[config.mk]
export PLATFORM = ihp-sg13g2
export DESIGN_NAME = bus_arbiter_rr_flat
export DESIGN_NICKNAME = d
export VERILOG_FILES = /design/src/rtl/bus_arbiter_rr_if.sv /design/src/rtl/bus_arbiter_rr.sv /design/src/flat_wrapper.sv
export SDC_FILE = /design/constraint.sdc
export NUM_CORES = 1
export LEC_CHECK = 0
export BUFFER_PORTS_ARGS = -buffer_cell sg13g2_buf_4
export CAP_MARGIN = 20
export CORE_AREA = 18 18 81 84
export DETAILED_ROUTE_END_ITERATION = 6
export DIE_AREA = 0 0 99 102
export HOLD_SLACK_MARGIN = 0.02
export PLACE_DENSITY_LB_ADDON = 0.1
export REMOVE_ABC_BUFFERS = 1
export SYNTH_ARGS = -nofsm -noshare
export SYNTH_HDL_FRONTEND = slang
export SYNTH_SLANG_ARGS = --single-unit
[constraint.sdc]
create_clock -name clk -period 1 [get_ports clk]
set_clock_uncertainty 0.1 [all_clocks]
set_input_delay 0.1 -clock clk [delete_from_list [all_inputs] [get_ports clk]]
set_output_delay 0.1 -clock clk [all_outputs]
set_load 0.05 [all_outputs]
[src/rtl/bus_arbiter_rr_if.sv]
// Request/grant bundle between four bus masters and the round-robin bus arbiter.
// Pure wiring, no latency; the arbiter drives sel/gnt/busy/timeout, the masters drive req/done.
// Backpressure: a master waits on gnt; the arbiter never stalls a master that holds gnt.
interface bus_arbiter_rr_if;
  logic [3:0] req;
  logic       done;
  logic [1:0] sel;
  logic [3:0] gnt;
  logic       busy;
  logic       timeout;

  modport master (
    output req,
    output done,
    input  sel,
    input  gnt,
    input  busy,
    input  timeout
  );

  modport slave (
    input  req,
    input  done,
    output sel,
    output gnt,
    output busy,
    output timeout
  );
endinterface

[src/rtl/bus_arbiter_rr.sv]
// Round-robin 4-master tri-state bus arbiter (IDLE/GRANT/TURN); ARB_TIMEOUT_EN adds a forced release.
// Latency: gnt appears one edge after req is sampled in IDLE; every grant is followed by one gnt=0 turn cycle.
// Backpressure: a grant is held until done or req[sel] drops (or, with ARB_TIMEOUT_EN, TIMEOUT_CYC cycles pass).
module bus_arbiter_rr #(
  parameter int TIMEOUT_CYC = 16
) (
  input logic             clk,
  input logic             rst,
  bus_arbiter_rr_if.slave bus
);

  typedef enum logic [1:0] {
    ST_IDLE,
    ST_GRANT,
    ST_TURN
  } state_t;

  state_t     state_q;
  logic [3:0] gnt_q;
  logic [1:0] sel_q;
  logic [1:0] ptr_q;
  logic       busy_q;

  logic [1:0] win_idx;
  logic       win_vld;
  logic       release_req;
  logic       expire;

  // Search ptr+1, ptr+2, ptr+3, ptr; the 2-bit sum wraps 3->0 naturally.
  always_comb begin
    win_idx = ptr_q;
    win_vld = 1'b0;
    for (int i = 1; i <= 4; i++) begin
      if (!win_vld && bus.req[2'(ptr_q + 2'(i))]) begin
        win_idx = 2'(ptr_q + 2'(i));
        win_vld = 1'b1;
      end
    end
  end

  assign release_req = bus.done || !bus.req[sel_q];

`ifdef ARB_TIMEOUT_EN
  localparam int CNT_W = $clog2(TIMEOUT_CYC + 1);

  logic [CNT_W-1:0] cnt_q;
  logic [CNT_W-1:0] cnt_inc;
  logic             timeout_q;

  assign cnt_inc = cnt_q + CNT_W'(1);
  assign expire  = (cnt_inc == CNT_W'(TIMEOUT_CYC));

  // Counter is parked at zero outside GRANT so it is clear on every GRANT entry.
  always_ff @(posedge clk) begin
    if (rst) begin
      cnt_q     <= '0;
      timeout_q <= 1'b0;
    end else begin
      timeout_q <= (state_q == ST_GRANT) && !release_req && expire;
      if (state_q == ST_GRANT) begin
        cnt_q <= cnt_inc;
      end else begin
        cnt_q <= '0;
      end
    end
  end

  assign bus.timeout = timeout_q;
`else
  assign expire      = 1'b0;
  assign bus.timeout = 1'b0;
`endif

  always_ff @(posedge clk) begin
    if (rst) begin
      state_q <= ST_IDLE;
      gnt_q   <= 4'b0000;
      sel_q   <= 2'b00;
      ptr_q   <= 2'b11;
      busy_q  <= 1'b0;
    end else begin
      case (state_q)
        ST_IDLE: begin
          if (win_vld) begin
            state_q <= ST_GRANT;
            gnt_q   <= 4'b0001 << win_idx;
            sel_q   <= win_idx;
            ptr_q   <= win_idx;
            busy_q  <= 1'b1;
          end
        end
        ST_GRANT: begin
          if (release_req || expire) begin
            state_q <= ST_TURN;
            gnt_q   <= 4'b0000;
          end
        end
        ST_TURN: begin
          // Turnaround: no driver enabled for one cycle, sel left on the last master.
          state_q <= ST_IDLE;
          busy_q  <= 1'b0;
        end
        default: begin
          state_q <= ST_IDLE;
          gnt_q   <= 4'b0000;
          busy_q  <= 1'b0;
        end
      endcase
    end
  end

  assign bus.gnt  = gnt_q;
  assign bus.sel  = sel_q;
  assign bus.busy = busy_q;

endmodule

[src/flat_wrapper.sv]
// flat-port wrapper written by rule: the top's interface ports become plain ports
module bus_arbiter_rr_flat 
#(
  parameter int TIMEOUT_CYC = 16
)
  (clk, rst, bus_req, bus_done, bus_sel, bus_gnt, bus_busy, bus_timeout);
  bus_arbiter_rr_if bus_i ();
  input logic clk;
  input logic rst;
  input wire logic [$bits(bus_i.req)-1:0] bus_req;
  input wire logic [$bits(bus_i.done)-1:0] bus_done;
  output wire logic [$bits(bus_i.sel)-1:0] bus_sel;
  output wire logic [$bits(bus_i.gnt)-1:0] bus_gnt;
  output wire logic [$bits(bus_i.busy)-1:0] bus_busy;
  output wire logic [$bits(bus_i.timeout)-1:0] bus_timeout;
  assign bus_i.req = bus_req;
  assign bus_i.done = bus_done;
  assign bus_sel = bus_i.sel;
  assign bus_gnt = bus_i.gnt;
  assign bus_busy = bus_i.busy;
  assign bus_timeout = bus_i.timeout;
  bus_arbiter_rr #(.TIMEOUT_CYC(TIMEOUT_CYC)) u_core (.clk(clk), .rst(rst), .bus(bus_i));
endmodule
[ihp-sg13g2_excerpts/config.mk]
# Excerpt of ihp-sg13g2/config.mk
# The design's config.mk overrides what is set with ?=.
export DONT_USE_CELLS += \
sg13g2_lgcp_1 \
sg13g2_sighold \
sg13g2_slgcp_1 \
sg13g2_dfrbp_2
export IO_PLACER_V ?= Metal2
export IO_PLACER_H ?= Metal3
export MIN_ROUTING_LAYER    ?= Metal2
export MAX_ROUTING_LAYER    ?= Metal5
[ihp-sg13g2_excerpts/tech.lef]
# Excerpt of ihp-sg13g2/lef/sg13g2_tech.lef
LAYER Metal1
  TYPE ROUTING ;
  DIRECTION HORIZONTAL ;
  PITCH 0.42 ;
  WIDTH 0.16 ;
END Metal1
LAYER Metal2
  TYPE ROUTING ;
  DIRECTION VERTICAL ;
  PITCH 0.48 ;
  WIDTH 0.20 ;
END Metal2
LAYER Metal3
  TYPE ROUTING ;
  DIRECTION HORIZONTAL ;
  PITCH 0.42 ;
  WIDTH 0.20 ;
END Metal3
LAYER Metal4
  TYPE ROUTING ;
  DIRECTION VERTICAL ;
  PITCH 0.48 ;
  WIDTH 0.20 ;
END Metal4
LAYER Metal5
  TYPE ROUTING ;
  DIRECTION HORIZONTAL ;
  PITCH 0.42 ;
  WIDTH 0.20 ;
END Metal5
# Excerpt of ihp-sg13g2/lef/sg13g2_stdcell.lef
SITE CoreSite
  CLASS CORE ;
  SIZE 0.48 BY 3.78 ;
END CoreSite
[ihp-sg13g2_excerpts/setRC.tcl]
# Excerpt of ihp-sg13g2/setRC.tcl
# Resistance in kohm and capacitance in pF, per um of wire. Final timing uses extracted values instead.
set_layer_rc -layer Metal2 -resistance 2.53519E-03 -capacitance 1.69121E-04
set_layer_rc -layer Metal3 -resistance 1.54329E-03 -capacitance 1.82832E-04
set_layer_rc -layer Metal4 -resistance 6.31424E-04 -capacitance 1.66454E-04
set_layer_rc -layer Metal5 -resistance 6.84051E-04 -capacitance 8.57431E-05
set_wire_rc -signal -resistance 2.07259E-03 -capacitance 1.73072E-04
set_wire_rc -clock -resistance 2.48603E-03 -capacitance 1.44812E-04
[ihp-sg13g2_excerpts/cells.lib]
/* Parts of the Liberty data used for synthesis and timing (excerpt, values as in the source).
   Cells: for some kinds of gate, the type with the most instances after synthesis of the first run.
   It also covers part of the worst setup path after layout of the first run. Some of that path's
   arcs have their delay table, in full. Where several tables fit an arc's edges, the slowest sets
   its delay; tables that set no delay on this path are left out. Further tables are examples, with
   their first few index points only. Other cells, attributes and tables are omitted. */
/* ihp-sg13g2/lib/sg13g2_stdcell_typ_1p20V_25C.lib */
library (sg13g2_stdcell_typ_1p20V_25C) {
  delay_model : table_lookup;
  capacitive_load_unit (1,pf);
  leakage_power_unit : "1pW";
  time_unit : "1ns";
  voltage_unit : "1V";
  nom_temperature : 25;
  nom_voltage : 1.2;
  operating_conditions (sg13g2_stdcell_typ_1p20V_25C) {
    process : 1;
    temperature : 25;
    voltage : 1.2;
  }
  lu_table_template (TIMING_DELAY_7x7ds1) {
    variable_1 : input_net_transition;
    variable_2 : total_output_net_capacitance;
  }
  power_lut_template (passive_POWER_7x1ds1) {
    variable_1 : input_transition_time;
  }
  cell (sg13g2_a21oi_1) {
    area : 9.072;
    cell_leakage_power : 114.477;
    pin (Y) {
      direction : "output";
      function : "!((A1*A2)+B1)";
    }
    pin (A1) {
      direction : "input";
      capacitance : 0.00301392;
    }
    pin (A2) {
      direction : "input";
      capacitance : 0.00304949;
    }
    pin (B1) {
      direction : "input";
      capacitance : 0.00287829;
    }
  }
  cell (sg13g2_and4_2) {
    area : 16.3296;
    pin (X) {
      direction : "output";
      function : "(A*B*C*D)";
      timing () {
        related_pin : "D";
        timing_sense : positive_unate;
        timing_type : combinational;
        cell_rise (TIMING_DELAY_7x7ds1) {
          index_1 ("0.0186, 0.0966, 0.174, 0.3294, 0.6408, 1.263, 2.5074");
          index_2 ("0.001, 0.0468, 0.078, 0.1296, 0.216, 0.36, 0.6");
          values ( \
            "0.16799, 0.266941, 0.314442, 0.387928, 0.509749, 0.708489, 1.0411", \
            "0.1966, 0.295924, 0.343739, 0.417784, 0.538429, 0.738523, 1.07079", \
            "0.218312, 0.318436, 0.366087, 0.440165, 0.56105, 0.760889, 1.09361", \
            "0.252832, 0.35552, 0.403629, 0.478143, 0.599036, 0.798832, 1.13134", \
            "0.306838, 0.415002, 0.4644, 0.538597, 0.659594, 0.859599, 1.19227", \
            "0.383453, 0.502926, 0.553567, 0.629666, 0.751062, 0.950741, 1.28347", \
            "0.485595, 0.62629, 0.683185, 0.76286, 0.88849, 1.08699, 1.41888" \
          );
        }
      }
    }
    pin (A) {
      direction : "input";
      capacitance : 0.00237367;
    }
    pin (B) {
      direction : "input";
      capacitance : 0.00249258;
    }
    pin (C) {
      direction : "input";
      capacitance : 0.00249039;
    }
    pin (D) {
      direction : "input";
      capacitance : 0.0024971;
    }
  }
  cell (sg13g2_dfrbpq_1) {
    area : 48.9888;
    cell_leakage_power : 510.516;
    pin (Q) {
      direction : "output";
      function : "IQ";
    }
    pin (CLK) {
      direction : "input";
      capacitance : 0.00276968;
      internal_power () {
        rise_power (passive_POWER_7x1ds1) {
          index_1 ("0.0186, 0.0966, 0.174");
          values ( \
            "0.0110468, 0.0106605, 0.0106869" \
          );
        }
      }
    }
    pin (D) {
      direction : "input";
      capacitance : 0.00141962;
    }
    pin (RESET_B) {
      direction : "input";
      capacitance : 0.00508666;
    }
    ff (IQ,IQN) {
      clear : "RESET_B'";
      clocked_on : "CLK";
      next_state : "D";
    }
  }
  cell (sg13g2_nand2b_1) {
    area : 9.072;
    cell_leakage_power : 128.618;
    pin (Y) {
      direction : "output";
      function : "!(!A_N*B)";
    }
    pin (A_N) {
      direction : "input";
      capacitance : 0.00224218;
    }
    pin (B) {
      direction : "input";
      capacitance : 0.00302537;
    }
  }
  cell (sg13g2_nor2_1) {
    area : 7.2576;
    cell_leakage_power : 82.9235;
    pin (Y) {
      direction : "output";
      function : "!(A+B)";
    }
    pin (A) {
      direction : "input";
      capacitance : 0.00304068;
    }
    pin (B) {
      direction : "input";
      capacitance : 0.00291906;
    }
  }
  cell (sg13g2_o21ai_1) {
    area : 9.072;
    cell_leakage_power : 126.64;
    pin (Y) {
      direction : "output";
      function : "!((A1+A2)*B1)";
      timing () {
        related_pin : "B1";
        timing_sense : negative_unate;
        timing_type : combinational;
        when : "(!A1 * A2)";
        cell_rise (TIMING_DELAY_7x7ds1) {
          index_1 ("0.0186, 0.0966, 0.174, 0.3294, 0.6408, 1.263, 2.5074");
          index_2 ("0.001, 0.0234, 0.039, 0.0648, 0.108, 0.18, 0.3");
          values ( \
            "0.0262113, 0.103863, 0.156151, 0.242507, 0.386914, 0.627693, 1.0289", \
            "0.049992, 0.147256, 0.200681, 0.287231, 0.43188, 0.672791, 1.0747", \
            "0.0625123, 0.18345, 0.241251, 0.329751, 0.474512, 0.715363, 1.11694", \
            "0.0802571, 0.241576, 0.311932, 0.411152, 0.56194, 0.803997, 1.20556", \
            "0.103777, 0.328262, 0.421662, 0.547293, 0.722422, 0.979961, 1.38616", \
            "0.13537, 0.446501, 0.576663, 0.744918, 0.972709, 1.28196, 1.72688", \
            "0.176977, 0.604649, 0.788552, 1.02673, 1.33513, 1.7471, 2.29607" \
          );
        }
      }
    }
    pin (A1) {
      direction : "input";
      capacitance : 0.00337155;
    }
    pin (A2) {
      direction : "input";
      capacitance : 0.0033406;
    }
    pin (B1) {
      direction : "input";
      capacitance : 0.00320963;
    }
  }
}
=== Word level (Yosys, flattened, before mapping) ===
Index checks and enable logic that the tools add are counted.
Widths: inputs -> output; s select.

* Bitwise gates (word level): 2
* Shift operators: 1
* Add/subtract/negate cells: 3
* Magnitude comparators: 5
* Muxes and demuxes: 26
* Reduce and logical (&&, ||, !) cells: 13
* Eq/ne operators: 4

{| class="wikitable"
|+ Operators by type and width
! operator !! number
|-
| $lt 2x3->1 const B || 5
|-
| $mux 2 || 6
|-
| $pmux 4 s3 || 1
|-
| $bmux 1 s2 || 5
|-
| $mux 1 || 10
|-
| $mux 4 || 2
|-
| $reduce_and 2->1 || 3
|-
| $add 2x2->2 const B || 2
|-
| $logic_not 1->1 || 4
|-
| $ne 2x1->1 const B || 2
|-
| $pmux 2 s2 || 1
|-
| $shl 1x2->4 const A || 1
|-
| $logic_and 1x1->1 || 3
|-
| $reduce_and 3->1 || 1
|-
| $add 2x1->2 const B || 1
|-
| $eq 2x1->1 const B || 1
|-
| $eq 2x2->1 const B || 1
|-
| $logic_not 2->1 || 1
|-
| $not 1->1 || 2
|-
| $pmux 1 s2 || 1
|-
| $logic_or 1x1->1 || 1
|}

* Word-level logic and storage cells: 59
* Register bits: 11
* Input port bits: 7
* Output and inout bits: 8

=== Depth between registers and ports, before layout ===
Gate-level depths: netlist of the first run.

* Word-level depth: 16
* Mapped depth: 5
* Depth with buffers taken out: 4

=== Least setup slack after synthesis of the first run ===
OpenSTA, ideal clock, no wires.

* Path type: reg-to-reg
* Start: reg u_core.sel_q[0], in the netlist u_core.bus.sel[0]
* End: reg u_core.gnt_q[1], in the netlist u_core.bus.gnt[1]
* Library setup time: 0.129 ns
* Data required time: 0.771 ns
* Clock period less this slack: 1.159 ns
* Path slack: -0.159 ns
* Arrival time: 0.930 ns
* Stages on the path, launching flop included: 6
* Buffers on the path: 1
* Cell sequence: dfrbpq_1 > mux4_1 > and4_1 > buf_8 > o21ai_1 > o21ai_1

* Cells in the longest elaborated chain, start to end: 6

{| class="wikitable"
|+ RTL lines
! what !! line !! text
|-
| from (decl) || bus_arbiter_rr.sv:20 || <nowiki>logic [1:0] sel_q;</nowiki>
|-
| from (signal assigned) || bus_arbiter_rr.sv:87 || <nowiki>sel_q <= win_idx;</nowiki>
|-
| $bmux 1 s2 || bus_arbiter_rr.sv:41 || <nowiki>assign release_req = bus.done || !bus.req[sel_q];</nowiki>
|-
| $mux 1 (not written as such) || bus_arbiter_rr.sv:41 ||
|-
| $logic_not 1->1 || bus_arbiter_rr.sv:41 ||
|-
| $logic_or 1x1->1 || bus_arbiter_rr.sv:41 ||
|-
| $ne 2x1->1 (no source line) || - ||
|-
| $reduce_and 3->1 (no source line) || - ||
|-
| to (signal assigned) || bus_arbiter_rr.sv:86 || <nowiki>gnt_q <= 4'b0001 << win_idx;</nowiki>
|-
| to (decl) || bus_arbiter_rr.sv:19 || <nowiki>logic [3:0] gnt_q;</nowiki>
|}

No other way between the ends. The select of a mux whose other input is x is not followed.
A chain may end at the register's enable or synchronous reset.

=== Worst setup path after layout of the first run ===
* Start: reg u_core.state_q[0]
* End: reg u_core.gnt_q[2], in the netlist u_core.bus.gnt[2]

* Cells in the longest elaborated chain, start to end: 3
* Elaborated cells on any way between the ends: 8
* Those cells by class: eq/ne (4); mux (1); bitwise (1); reduce/logical (2)

{| class="wikitable"
|+ RTL lines
! what !! line !! text
|-
| from (decl) || bus_arbiter_rr.sv:18 || <nowiki>state_t state_q;</nowiki>
|-
| from (signal assigned) || bus_arbiter_rr.sv:76 || <nowiki>state_q <= ST_IDLE;</nowiki>
|-
| from (signal assigned) || bus_arbiter_rr.sv:85 || <nowiki>state_q <= ST_GRANT;</nowiki>
|-
| from (signal assigned) || bus_arbiter_rr.sv:94 || <nowiki>state_q <= ST_TURN;</nowiki>
|-
| $eq 2x1->1, or another cell as far along || bus_arbiter_rr.sv:82 || <nowiki>case (state_q)</nowiki>
|-
| $ne 2x1->1 (no source line) / $not 1->1 (equally long branches) || - ||
|-
| $reduce_and 3->1 (no source line) || - ||
|}

Parallel ways exist; a longest one is shown, timed or not.

=== Cells and area after synthesis of the first run, for the excerpt's cell types ===
{| class="wikitable"
|+ Instances and area
! cell type !! number !! area (um^2)
|-
| o21ai_1 || 12 || 108.9
|-
| dfrbpq_1 || 11 || 538.9
|-
| a21oi_1 || 7 || 63.5
|-
| nor2_1 || 5 || 36.3
|-
| nand2b_1 || 4 || 36.3
|-
| other types (18) || 37 || 402.8
|-
| total || 76 || 1186.6
|}

=== Cell delays on the worst setup path of the routed design of the first run ===
With extracted wires. A load is pins plus wire; the timer also models wire resistance, so a delay can differ from the table's value at that load.

* Path type: reg-to-reg
* Launch clock arrival: 0.1694 ns

{| class="wikitable"
|+ Arcs
! cell type !! pins !! edges !! wire delay to the input (ns) !! input slew (ns) !! fanout !! load (pF) !! arc delay (ns)
|-
| dfrbpq_2 || CLK->Q || rise->rise || 0.0000 || 0.0699 || 3 || 0.0201 || 0.2221
|-
| buf_1 || A->X || rise->rise || 0.0002 || 0.0531 || 2 || 0.0107 || 0.0928
|-
| buf_1 || A->X || rise->rise || 0.0001 || 0.0525 || 1 || 0.0055 || 0.0773
|-
| and4_2 || D->X || rise->rise || 0.0001 || 0.0326 || 6 || 0.0314 || 0.2386
|-
| o21ai_1 || A2->Y || rise->fall || 0.0004 || 0.0975 || 1 || 0.0063 || 0.0877
|-
| o21ai_1 || B1->Y || fall->rise || 0.0001 || 0.0750 || 1 || 0.0063 || 0.0653
|}

* Arrival time: 0.9540 ns
* Data required time: 0.9335 ns
* Path slack: -0.0204 ns

==> results of run 1 <==
==> critical path, stage by stage, from the launching register on <==
cell and delay, ns:
dfrbpq_2 0.22, buf_1 0.09, buf_1 0.08, and4_2 0.24, o21ai_1 0.09, o21ai_1 0.07
==> logic make-up after synthesis <==
logic type / after synthesis
compound gates: 20
buf+inv: 7
flops: 11
mux: 1
other cells: 2
simple gates: 35
==> cell type report <==
type / count / share of cell area (%)
Timing Repair Buffer: 29 / 20.8
Clock inverter: 1 / 0.332
Clock buffer: 3 / 1.66
Sequential cell: 11 / 33.3
Multi-Input combinational cell: 56 / 36.4
Inverter: 4 / 2.21
Tie cell: 12 / 5.31
==> final timing paths <==
path                     startpoint           endpoint  cells after the start
hold reg to reg     u_core.bus.busy    u_core.bus.busy                      2
setup / recovery  u_core.state_q[0]  u_core.bus.gnt[2]                      5
hold / removal                  rst  u_core.bus.gnt[1]                      4
setup reg to reg  u_core.state_q[0]  u_core.bus.gnt[2]                      5
==> cells in the mapped netlist <==
| library cell | instances | share of area [%] |
|---|---|---|
| a22oi_1 | 1 | 0.91 |
| and2_1 | 1 | 0.76 |
| a21oi_1 | 7 | 5.4 |
| nand4_1 | 2 | 1.8 |
| nor3_1 | 3 | 2.3 |
| tiehi | 1 | 0.61 |
| nor2b_1 | 4 | 3.1 |
| nand3_1 | 2 | 1.5 |
| nor4_1 | 3 | 2.8 |
| nand2_1 | 4 | 2.4 |
| buf_1 | 1 | 0.61 |
| nand3b_1 | 1 | 1.1 |
| dfrbpq_1 | 11 | 45 |
| o21ai_1 | 12 | 9.2 |
| or4_1 | 2 | 2.4 |
| buf_8 | 2 | 4.0 |
| tielo | 1 | 0.61 |
| nand2b_1 | 4 | 3.1 |
| inv_1 | 4 | 1.8 |
| or2_1 | 2 | 1.5 |
| mux4_1 | 1 | 3.2 |
| and4_1 | 2 | 2.4 |
| nor2_1 | 5 | 3.1 |
==> metal layers <==
metal	wire length [um]	GRT usage, %
Metal3	1000	5.83
Metal2	1510	9.12
Metal5	0	0
Metal4	26	0
==> stage by stage <==
stage	area [sq um]	TNS, ns	setup WS (ns)	hold WS [ns]	utilization [%]
finish	1640	-0.0235	-0.0204	0.0635	40.9
global route	1640	-0.212	-0.0766	0.0715	40.9
CTS	1520	-0.00365	-0.00365	0.0551	37.8
detailed placement	1470	-0.0533	-0.0373	0.203	36.7
global placement	1470	-0.0876	-0.0383	0.204	36.7
floorplan	1200	-0.638	-0.124	0.0527	-
==> state kept, by name (all words and copies together) (netlist names) <==
signal           count
u_core.bus.gnt       4
u_core.bus.sel       2
u_core.ptr_q         2
u_core.state_q       2
u_core.bus.busy      1
==> where the power goes <==
part	switching (mW)	total (mW)	internal (mW)
sequential	0.0315	0.695	0.664
clock	0.0975	0.161	0.0631
combinational	0.197	0.363	0.167
total	0.326	1.22	0.893
==> timing repair <==
| action | CTS | global route |
|---|---|---|
| setup buffers | 1 | 5 |
| gates resized for setup | 4 | 14 |
| pin swaps | 2 | 9 |
| endpoints found under the setup margin | 5 | 10 |
==> impl_results.md, run 1 <==
- DIE HEIGHT: 102 um
- Inst Count DP: 106
- Unrepaired setup endpoints after global routing: true
- Final RePlAce weighted congestion: 0.454
- Commonest cells after routing, fill and taps aside: 13 x buf_4, 12 x o21ai_1, 12 x buf_1, 11 x tiehi, 7 x dfrbpq_1
- Detailed-route via count: 638
- Synthesized-area fraction occupied by xor and xnor cells: 0%
- 1st-iter DRT viols: 33
- Data arrival time of the critical path: 0.95 ns
- Wire length of the first global-routing pass: 4060 um
- Total Wirelength: 2540 um
- Core area: 4010 sq um
- Static leakage: 155 nW
- Clock tree from TritonCTS: built
- Hold_buf cts: 0
- Maximum net fanout on the critical path: 6
- Post-detailed-placement half-perimeter wirelength: 1920 um
- Final max-slew violation count: 0
- Die ar.: 10100 sq um
- Post-route total power: ~1.2 mW
- Final-stage net count: 124
- Mean Syn Cell Area: 15.6 sq um
- X dimension of the die: 99 um
- Number of synthesized register bits: 11
- Most common cell after layout, fill and taps aside: buf_4
- Skew-Pair Late Insertion Delay: 0.17 ns
- Final min period: roughly 1.0 ns
- Final-report setup violation count: 2
- Warnings from Yosys: 1
- Number of distinct library cells after synthesis: 23
- Final worst setup slack: -0.0204 ns
- Startpoint types: register
- Fill count: 260
- Area of the multi-input gates: 597 sq um
- Critical path required time: 0.93 ns
- TritonCTS Sinks: 11
- Largest net degree at the start of global routing: 8
- Post-synthesis mux area share: 3.21%
- CP Class: reg2reg
- Worst hold-check path type: in2reg
- Main combinational cell family by area after synthesis: simple AND/OR/NAND/NOR gates
- Combined area of all synthesized cells: 1190 sq um
- Number of routed nets with antenna violations: 0
- Average via count per standard cell: 5.50
- Num CTS Buffers: 3
- Root buf cell: buf_2
- Instance count of the mapped netlist: 76
- Share of the clock period used by the worst path after layout: 102%
- Layout-stage area growth over the synthesis result: 38.2%
- Pins over their fanout limit: 0
- Cell Count, Final, Fillers Out: 116
- Gr usage total: between 3 and 4%
- Power per standard cell area: approximately 740 nW/um^2
- Tapcell count: 0
- Slew @ Worst Pin: 0.265 ns
- Sequential cell area in the final layout: roughly 550 sq um
- Layout cell share with drive strength beyond 1: 27.6%
- Starting density of the core: 29.6%
- Tightest slew margin relative to the limit: 89.4%
- Crit. End Element: register
- Violated checks: negative setup slack
- Result of the run: finished, violations left
- Register area share after synthesis: between 40 and 50%
- Register-to-register setup slack: -0.02 ns
- Number of port buffers: 13
- Compound-Gate Fraction of Synth Area: ~15%
- Clock transition at the registers of the reported paths: approximately 0.070 ns
- Average routed wire per standard cell: roughly 22 um
- Highest ir drop seen on vdd: just under 6 mV
- Simple-gate area share of the yosys netlist: 28.3%
- DRC violation count after routing: 0
- DR pass1 iterations: 4
- Maximum level of the CTS H-tree: 1
- Max-cap violation count: 0
- Worst-case clock buffer depth: 2
- Count of boundary I/O pins: 15
- Number of antenna violations at the first check in global routing: 0
- F_max: 980 MHz
- Fin. Hold Viols: 0
- Number of antenna cells inserted: 0
- Remaining global-route overflow: 0
- Via count of the first global-routing pass: 676
- Cell Rows: 17
Power figures use the tool's default switching activity.
==> run 2: changes to the inputs <==
--- a/config.mk
+++ b/config.mk
@@ -10,9 +10,9 @@
 export CORE_AREA = 18 18 81 84
 export DETAILED_ROUTE_END_ITERATION = 6
 export DIE_AREA = 0 0 99 102
-export HOLD_SLACK_MARGIN = 0.02
 export PLACE_DENSITY_LB_ADDON = 0.1
 export REMOVE_ABC_BUFFERS = 1
+export SKIP_LAST_GASP = 1
 export SYNTH_ARGS = -nofsm -noshare
 export SYNTH_HDL_FRONTEND = slang
 export SYNTH_SLANG_ARGS = --single-unit
==> impl_results.md, run 2 (synthesized netlist as in run 1, its figures left out) <==
- Result of the run: finished, violations left (unchanged)
- Violated checks: negative setup slack (unchanged)
- CP cell instances: buf_1 -> buf_1 -> and4_2 -> o21ai_1 -> o21ai_1 (unchanged)
- Critical path required time: 0.93 ns (about the same)
- CP Class: reg2reg (unchanged)
- Hold path depth: 4 (unchanged)
- Post-route total power: 1.22 mW (about the same)
- Crit. End Element: register (unchanged)
- Clk pwr share: 13.1% (was 13.2%)
- Final max-slew violation count: 0 (unchanged)
- Remaining global-route overflow: 0 (unchanged)
- Hold_buf cts: 0 (unchanged)
- Max reg flops: 4 (unchanged)
- Final standard cell utilization of the core: 40.9% (unchanged)
- CP peak stage delay: 0.24 ns (about the same)
- Most common cell after layout, fill and taps aside: buf_4 (unchanged)
- Unrepaired setup endpoints after global routing: true (unchanged)
- DRC violation count after routing: 0 (unchanged)
- Maximum net fanout on the critical path: 6 (unchanged)
- Commonest cells after routing, fill and taps aside: 13 x buf_4, 12 x o21ai_1, 12 x buf_1, 11 x tiehi, 7 x dfrbpq_1 (unchanged)
- Final-stage net count: 124 (unchanged)
- Average routed wire per standard cell: 21.7 um (was 21.9 um)
- Num CTS Buffers: 3 (unchanged)
- Data arrival time of the critical path: 0.95 ns (about the same)
- Instance count on the critical path: 5 (unchanged)
- Final RePlAce weighted congestion: 0.454 (unchanged)
- Cell Rows: 17 (unchanged)
- Total Wirelength: 2520 um (was 2540 um)
- Worst hold-check path type: in2reg (unchanged)
- Skew-Pair Late Insertion Delay: 0.17 ns (about the same)
- Number of antenna cells inserted: 0 (unchanged)
- Highest ir drop seen on vdd: 5.94 mV (was 5.95 mV)
- Pins over their fanout limit: 0 (unchanged)
- DR pass1 iterations: 4 (unchanged)
- Static leakage: 155 nW (about the same)
- Gr usage total: 3.66% (unchanged)
- Endpoint of the worst hold-timing path: u_core.bus.gnt[1] (unchanged)
- Cell at the slowest stage of the critical path: and4_2 (unchanged)
- Max-cap violation count: 0 (unchanged)
- Power per standard cell area: 742 nW/um^2 (was 743 nW/um^2)
- Sequential share of power: 57.0% (about the same)
- DIE HEIGHT: 102 um (unchanged)
- Final-report setup violation count: 1 (was 2)
- Proportion of power drawn by combinational gates: 29.8% (about the same)
- Startpoint of the worst-slack reg-to-reg timing path: u_core.state_q[0] (unchanged)
- Die ar.: 10100 sq um (unchanged)
- Final min period: 1.02 ns (about the same)
- Layout-stage area growth over the synthesis result: 38.2% (unchanged)
- Count of boundary I/O pins: 15 (unchanged)
- F_max: 985 MHz (was 980 MHz)
- Fill count: 260 (unchanged)
- Hold wc startpoint: rst (unchanged)
- FF-to-FF End: u_core.bus.gnt[2] (unchanged)
- Clock tree from TritonCTS: built (unchanged)
- Tapcell count: 0 (unchanged)
- Largest net degree at the start of global routing: 8 (unchanged)
- Starting density of the core: 29.6% (unchanged)
- Slew @ Worst Pin: 0.270 ns (was 0.265 ns)
- Maximum level of the CTS H-tree: 1 (unchanged)
- Average via count per standard cell: 5.55 (was 5.50)
- Startpoint types: register (unchanged)
- Clock transition at the registers of the reported paths: 0.07 ns (about the same)
- Number of port buffers: 13 (unchanged)
- Net switching power of the design: 0.323 mW (was 0.326 mW)
- Layout cell share with drive strength beyond 1: 27.6% (unchanged)
- X dimension of the die: 99 um (unchanged)
- Tightest slew margin relative to the limit: 89.2% (was 89.4%)
- Number of routed nets with antenna violations: 0 (unchanged)
- Register-to-register setup slack: -0.02 ns (about the same)
- Share of the clock period used by the worst path after layout: 102% (about the same)
- 1st-iter DRT viols: 29 (was 33)
- Core area: 4010 sq um (unchanged)
- DP Worst Slack: -0.0373 ns (unchanged)
- TritonCTS Sinks: 11 (unchanged)
- Wire length of the first global-routing pass: 4060 um (unchanged)
- Final worst setup slack: -0.0152 ns (was -0.0204 ns)
- Root buf cell: buf_2 (unchanged)
- Worst-case clock buffer depth: 2 (unchanged)
- Combined buffer and inverter count along the critical path: 2 (unchanged)
- Number of antenna violations at the first check in global routing: 0 (unchanged)
- Fin. Hold Viols: 0 (unchanged)
- Detailed-route via count: 644 (was 638)
- Post-detailed-placement half-perimeter wirelength: 1920 um (unchanged)
- Via count of the first global-routing pass: 676 (unchanged)
- Top delay family on crit path: simple AND/OR/NAND/NOR gates (unchanged)
- Sw Share: 26.6% (was 26.7%)
- Path depth of the worst reg2reg path: 5 (unchanged)
- Internal power: 0.894 mW (was 0.893 mW)
[run 2: cell counts in the layout (fill, tap and decap cells not counted)]
No cell type changed its count.
[run 2: final cells by class]
class | count | area, sq um | share of cell area, %
multi-input cells | 56 | 597 | 36.4
clock buffers | 3 | 27.2 | 1.66
tie cells | 12 | 87.1 | 5.31
repair buffers | 29 | 341 | 20.8
inverters | 4 | 36.3 | 2.21
flip-flops and latches | 11 | 546 | 33.3
clock inverters | 1 | 5.44 | 0.332
[run 2: how the worst max path moves through the flow]
stage / from / to
finish: u_core.state_q[0] / u_core.bus.gnt[2]
global route: u_core.state_q[0] / u_core.bus.gnt[2]
CTS: u_core.bus.sel[0] / u_core.bus.gnt[2]
detailed placement: u_core.bus.sel[0] / u_core.bus.gnt[2]
global placement: u_core.bus.sel[0] / u_core.bus.gnt[2]
floorplan: u_core.bus.sel[0] / u_core.bus.gnt[1]
[run 2: repair_timing]
action,4_1_cts,5_1_grt
setup endpoints to repair,5,10
resized for setup,4,14
setup buffers,1,5
pin swaps,2,8
[run 2: worst reg2reg max path: stages, from the launching register on]
cell and delay [ns]:
dfrbpq_2 0.22, buf_1 0.09, buf_1 0.08, and4_2 0.24
o21ai_1 0.09, o21ai_1 0.07
[run 2: power groups by stage]
stage | logic, mW | registers [mW] | clock network (mW)
final | 0.363 | 0.694 | 0.160
after global placement | 0.311 | 0.698 | 0
after CTS | 0.312 | 0.691 | 0.169
after floorplan | 0.129 | 0.753 | 0
after global routing | 0.398 | 0.697 | 0.188
after detailed placement | 0.310 | 0.698 | 0
[run 2: per-stage QoR]
| stage | hold WS (ns) | setup TNS [ns] | cell area, sq um | std cells |
|---|---|---|---|---|
| 3_5_place_dp | 0.203 | -0.0533 | 1470 | 106 |
| 6_report | 0.0657 | -0.0152 | 1640 | 116 |
| 2_1_floorplan | 0.0527 | -0.638 | 1200 | 83 |
| 5_1_grt | 0.0715 | -0.212 | 1640 | 116 |
| 4_1_cts | 0.0551 | -0.00365 | 1520 | 111 |
| 3_3_place_gp | 0.204 | -0.0876 | 1470 | 106 |
[run 2: per-layer routing]
layer   up-vias  wire length (um)  track usage (%)
Metal1      350                 -                -
Metal2      282              1500             9.12
Metal3       12               989             5.83
Metal4        0                33                0
Metal5        -                 0                0
==> run 3: changes to the inputs <==
==> constraint.sdc (replaced) <==
create_clock -name clk -period 1.15 [get_ports clk]
set_clock_uncertainty 0.1 [all_clocks]
set_input_delay 0.115 -clock clk [delete_from_list [all_inputs] [get_ports clk]]
set_output_delay 0.115 -clock clk [all_outputs]
set_load 0.05 [all_outputs]
==> impl_results.md, run 3 (synthesized netlist as in run 1, its figures left out) <==
- Starting density of the core: 29.6% (unchanged)
- 1st-iter DRT viols: 29 (unchanged)
- Tightest slew margin relative to the limit: 87.5% (was 89.2%)
- Static leakage: 162 nW (was 155 nW)
- Clock tree from TritonCTS: built (unchanged)
- Commonest cells after routing, fill and taps aside: 12 x o21ai_1, 12 x buf_4, 11 x dfrbpq_1, 11 x tiehi, 7 x a21oi_1 (was 13 x buf_4, 12 x o21ai_1, 12 x buf_1, 11 x tiehi, 7 x dfrbpq_1)
- Sw Share: 26.4% (was 26.6%)
- Post-detailed-placement half-perimeter wirelength: 1830 um (was 1920 um)
- CP peak stage delay: 0.25 ns (was 0.24 ns)
- Number of antenna cells inserted: 0 (unchanged)
- Data arrival time of the critical path: 0.99 ns (was 0.95 ns)
- Total Wirelength: 2260 um (was 2520 um)
- DIE HEIGHT: 102 um (unchanged)
- Maximum net fanout on the critical path: 6 (unchanged)
- Fill count: 270 (was 260)
- DRC violation count after routing: 0 (unchanged)
- Final-report setup violation count: 0 (was 1)
- Highest ir drop seen on vdd: 6.54 mV (was 5.94 mV)
- Proportion of power drawn by combinational gates: 25.6% (was 29.8%)
- Pins over their fanout limit: 0 (unchanged)
- Power per standard cell area: 666 nW/um^2 (was 742 nW/um^2)
- Final min period: 1.05 ns (was 1.02 ns)
- Net switching power of the design: 0.264 mW (was 0.323 mW)
- Average via count per standard cell: 5.73 (was 5.55)
- CP Class: reg2reg (unchanged)
- Number of routed nets with antenna violations: 0 (unchanged)
- Cell Rows: 17 (unchanged)
- Result of the run: completed (was finished, violations left)
- Average routed wire per standard cell: 21.5 um (was 21.7 um)
- Detailed-route via count: 602 (was 644)
- Root buf cell: buf_2 (unchanged)
- Gr usage total: 3.49% (was 3.66%)
- Number of antenna violations at the first check in global routing: 0 (unchanged)
- Number of port buffers: 13 (unchanged)
- CP cell instances: mux4_1 -> and4_1 -> o21ai_1 -> o21ai_1 (was buf_1 -> buf_1 -> and4_2 -> o21ai_1 -> o21ai_1)
- Final max-slew violation count: 0 (unchanged)
- Worst hold-check path type: in2reg (unchanged)
- Wire length of the first global-routing pass: 3880 um (was 4060 um)
- Tapcell count: 0 (unchanged)
- Final-stage net count: 113 (was 124)
- Core area: 4010 sq um (unchanged)
- Final standard cell utilization of the core: 37.4% (was 40.9%)
- X dimension of the die: 99 um (unchanged)
- Cell repeated most along the worst path: o21ai_1
- Sequential share of power: 60.1% (was 57.0%)
- Slew @ Worst Pin: 0.315 ns (was 0.270 ns)
- Num CTS Buffers: 3 (unchanged)
- Remaining global-route overflow: 0 (unchanged)
- Skew-Pair Late Insertion Delay: 0.17 ns (about the same)
- Internal power: 0.736 mW (was 0.894 mW)
- Layout cell share with drive strength beyond 1: 17.1% (was 27.6%)
- Startpoint types: register (unchanged)
- Cell at the slowest stage of the critical path: and4_1 (was and4_2)
- Die ar.: 10100 sq um (unchanged)
- Crit. End Element: register (unchanged)
- DR pass1 iterations: 4 (unchanged)
- F_max: 953 MHz (was 985 MHz)
- Maximum level of the CTS H-tree: 1 (unchanged)
- Layout-stage area growth over the synthesis result: 26.5% (was 38.2%)
- Max reg flops: 4 (unchanged)
- Post-route total power: 1.00 mW (was 1.22 mW)
- Final RePlAce weighted congestion: 0.454 (about the same)
- Max-cap violation count: 0 (unchanged)
- Worst-case clock buffer depth: 2 (unchanged)
- TritonCTS Sinks: 11 (unchanged)
- Largest net degree at the start of global routing: 9 (was 8)
- Clk pwr share: 14.3% (was 13.1%)
- Clock transition at the registers of the reported paths: 0.08 ns (was 0.07 ns)
- Unrepaired setup endpoints after global routing: false (was true)
- Count of boundary I/O pins: 15 (unchanged)
- Via count of the first global-routing pass: 638 (was 676)
- Fin. Hold Viols: 0 (unchanged)
- Share of the clock period used by the worst path after layout: 91.2% (was 102%)
- Setup_tns: 0 ns (was -0.0152 ns)
- Critical path required time: 1.09 ns (was 0.93 ns)
## run 3: changes by cell type in the layout (fill, tap and decap cells not counted), sizes merged
cell and delta:
dlygate4sd3 +1, dlygate4sd2 +1, buf -13
## run 3: worst max-delay path: cells and delay by family, from the launching register on
| kind | cells | cell delay (ns) |
|---|---|---|
| DFF | 1 | 0.22 |
| AOI/OAI and AO/OA | 2 | 0.14 |
| and+or+nand+nor | 1 | 0.25 |
| muxes | 1 | 0.21 |
## run 3: power by group through the flow
stage	Sequential [mW]	Combinational, mW	Clock, mW
CTS	0.600	0.255	0.146
finish	0.601	0.256	0.143
detailed placement	0.610	0.249	0
floorplan	0.655	0.112	0
global placement	0.610	0.251	0
global route	0.605	0.281	0.165
## run 3: metrics by stage
step | cells | hold slack [ns] | setup slack (ns) | cell area, sq um
after floorplan | 83 | 0.0677 | 0.0263 | 1200
after global placement | 99 | 0.181 | 0.104 | 1420
after detailed placement | 99 | 0.172 | 0.135 | 1420
after CTS | 105 | 0.144 | 0.00698 | 1480
after global routing | 105 | 0.145 | 0.0142 | 1500
final | 105 | 0.145 | 0.101 | 1500
## run 3: timing repair
item,4_1_cts,5_1_grt
setup buffers,0,0
hold buffers,2,0
resized for setup,0,4
endpoints found under the hold margin,2,0
endpoints found under the setup margin,0,4
## run 3: path summary, 6_finish.rpt
kind / startpoint / to / slack, ns / depth (start not counted)
worst max-delay path: u_core.bus.sel[0] / u_core.bus.gnt[2] / 0.10 / 4
worst min-delay path: bus_req[3] / u_core.bus.gnt[3] / 0.15 / 4
worst max register to register: u_core.bus.sel[0] / u_core.bus.gnt[2] / 0.10 / 4
worst min register to register: u_core.bus.busy / u_core.bus.busy / 0.21 / 2
## run 3: area by class of cell
class | instances | area (sq um) | share of cell area (%)
clock buffer | 3 | 27.2 | 1.81
clock inverter | 1 | 5.44 | 0.363
inverter | 4 | 23.6 | 1.57
multi-input combinational | 56 | 568 | 37.8
sequential | 11 | 539 | 35.9
tie | 12 | 87.1 | 5.80
timing repair buffer | 18 | 250 | 16.7
## run 3: routing by layer
| layer | vias up | GRT usage (%) | wire (um) |
|---|---|---|---|
| Metal5 | - | 0 | 0 |
| Metal4 | 0 | 0 | 0 |
| Metal2 | 274 | 8.65 | 1220 |
| Metal1 | 328 | - | - |
| Metal3 | 0 | 5.61 | 1030 |
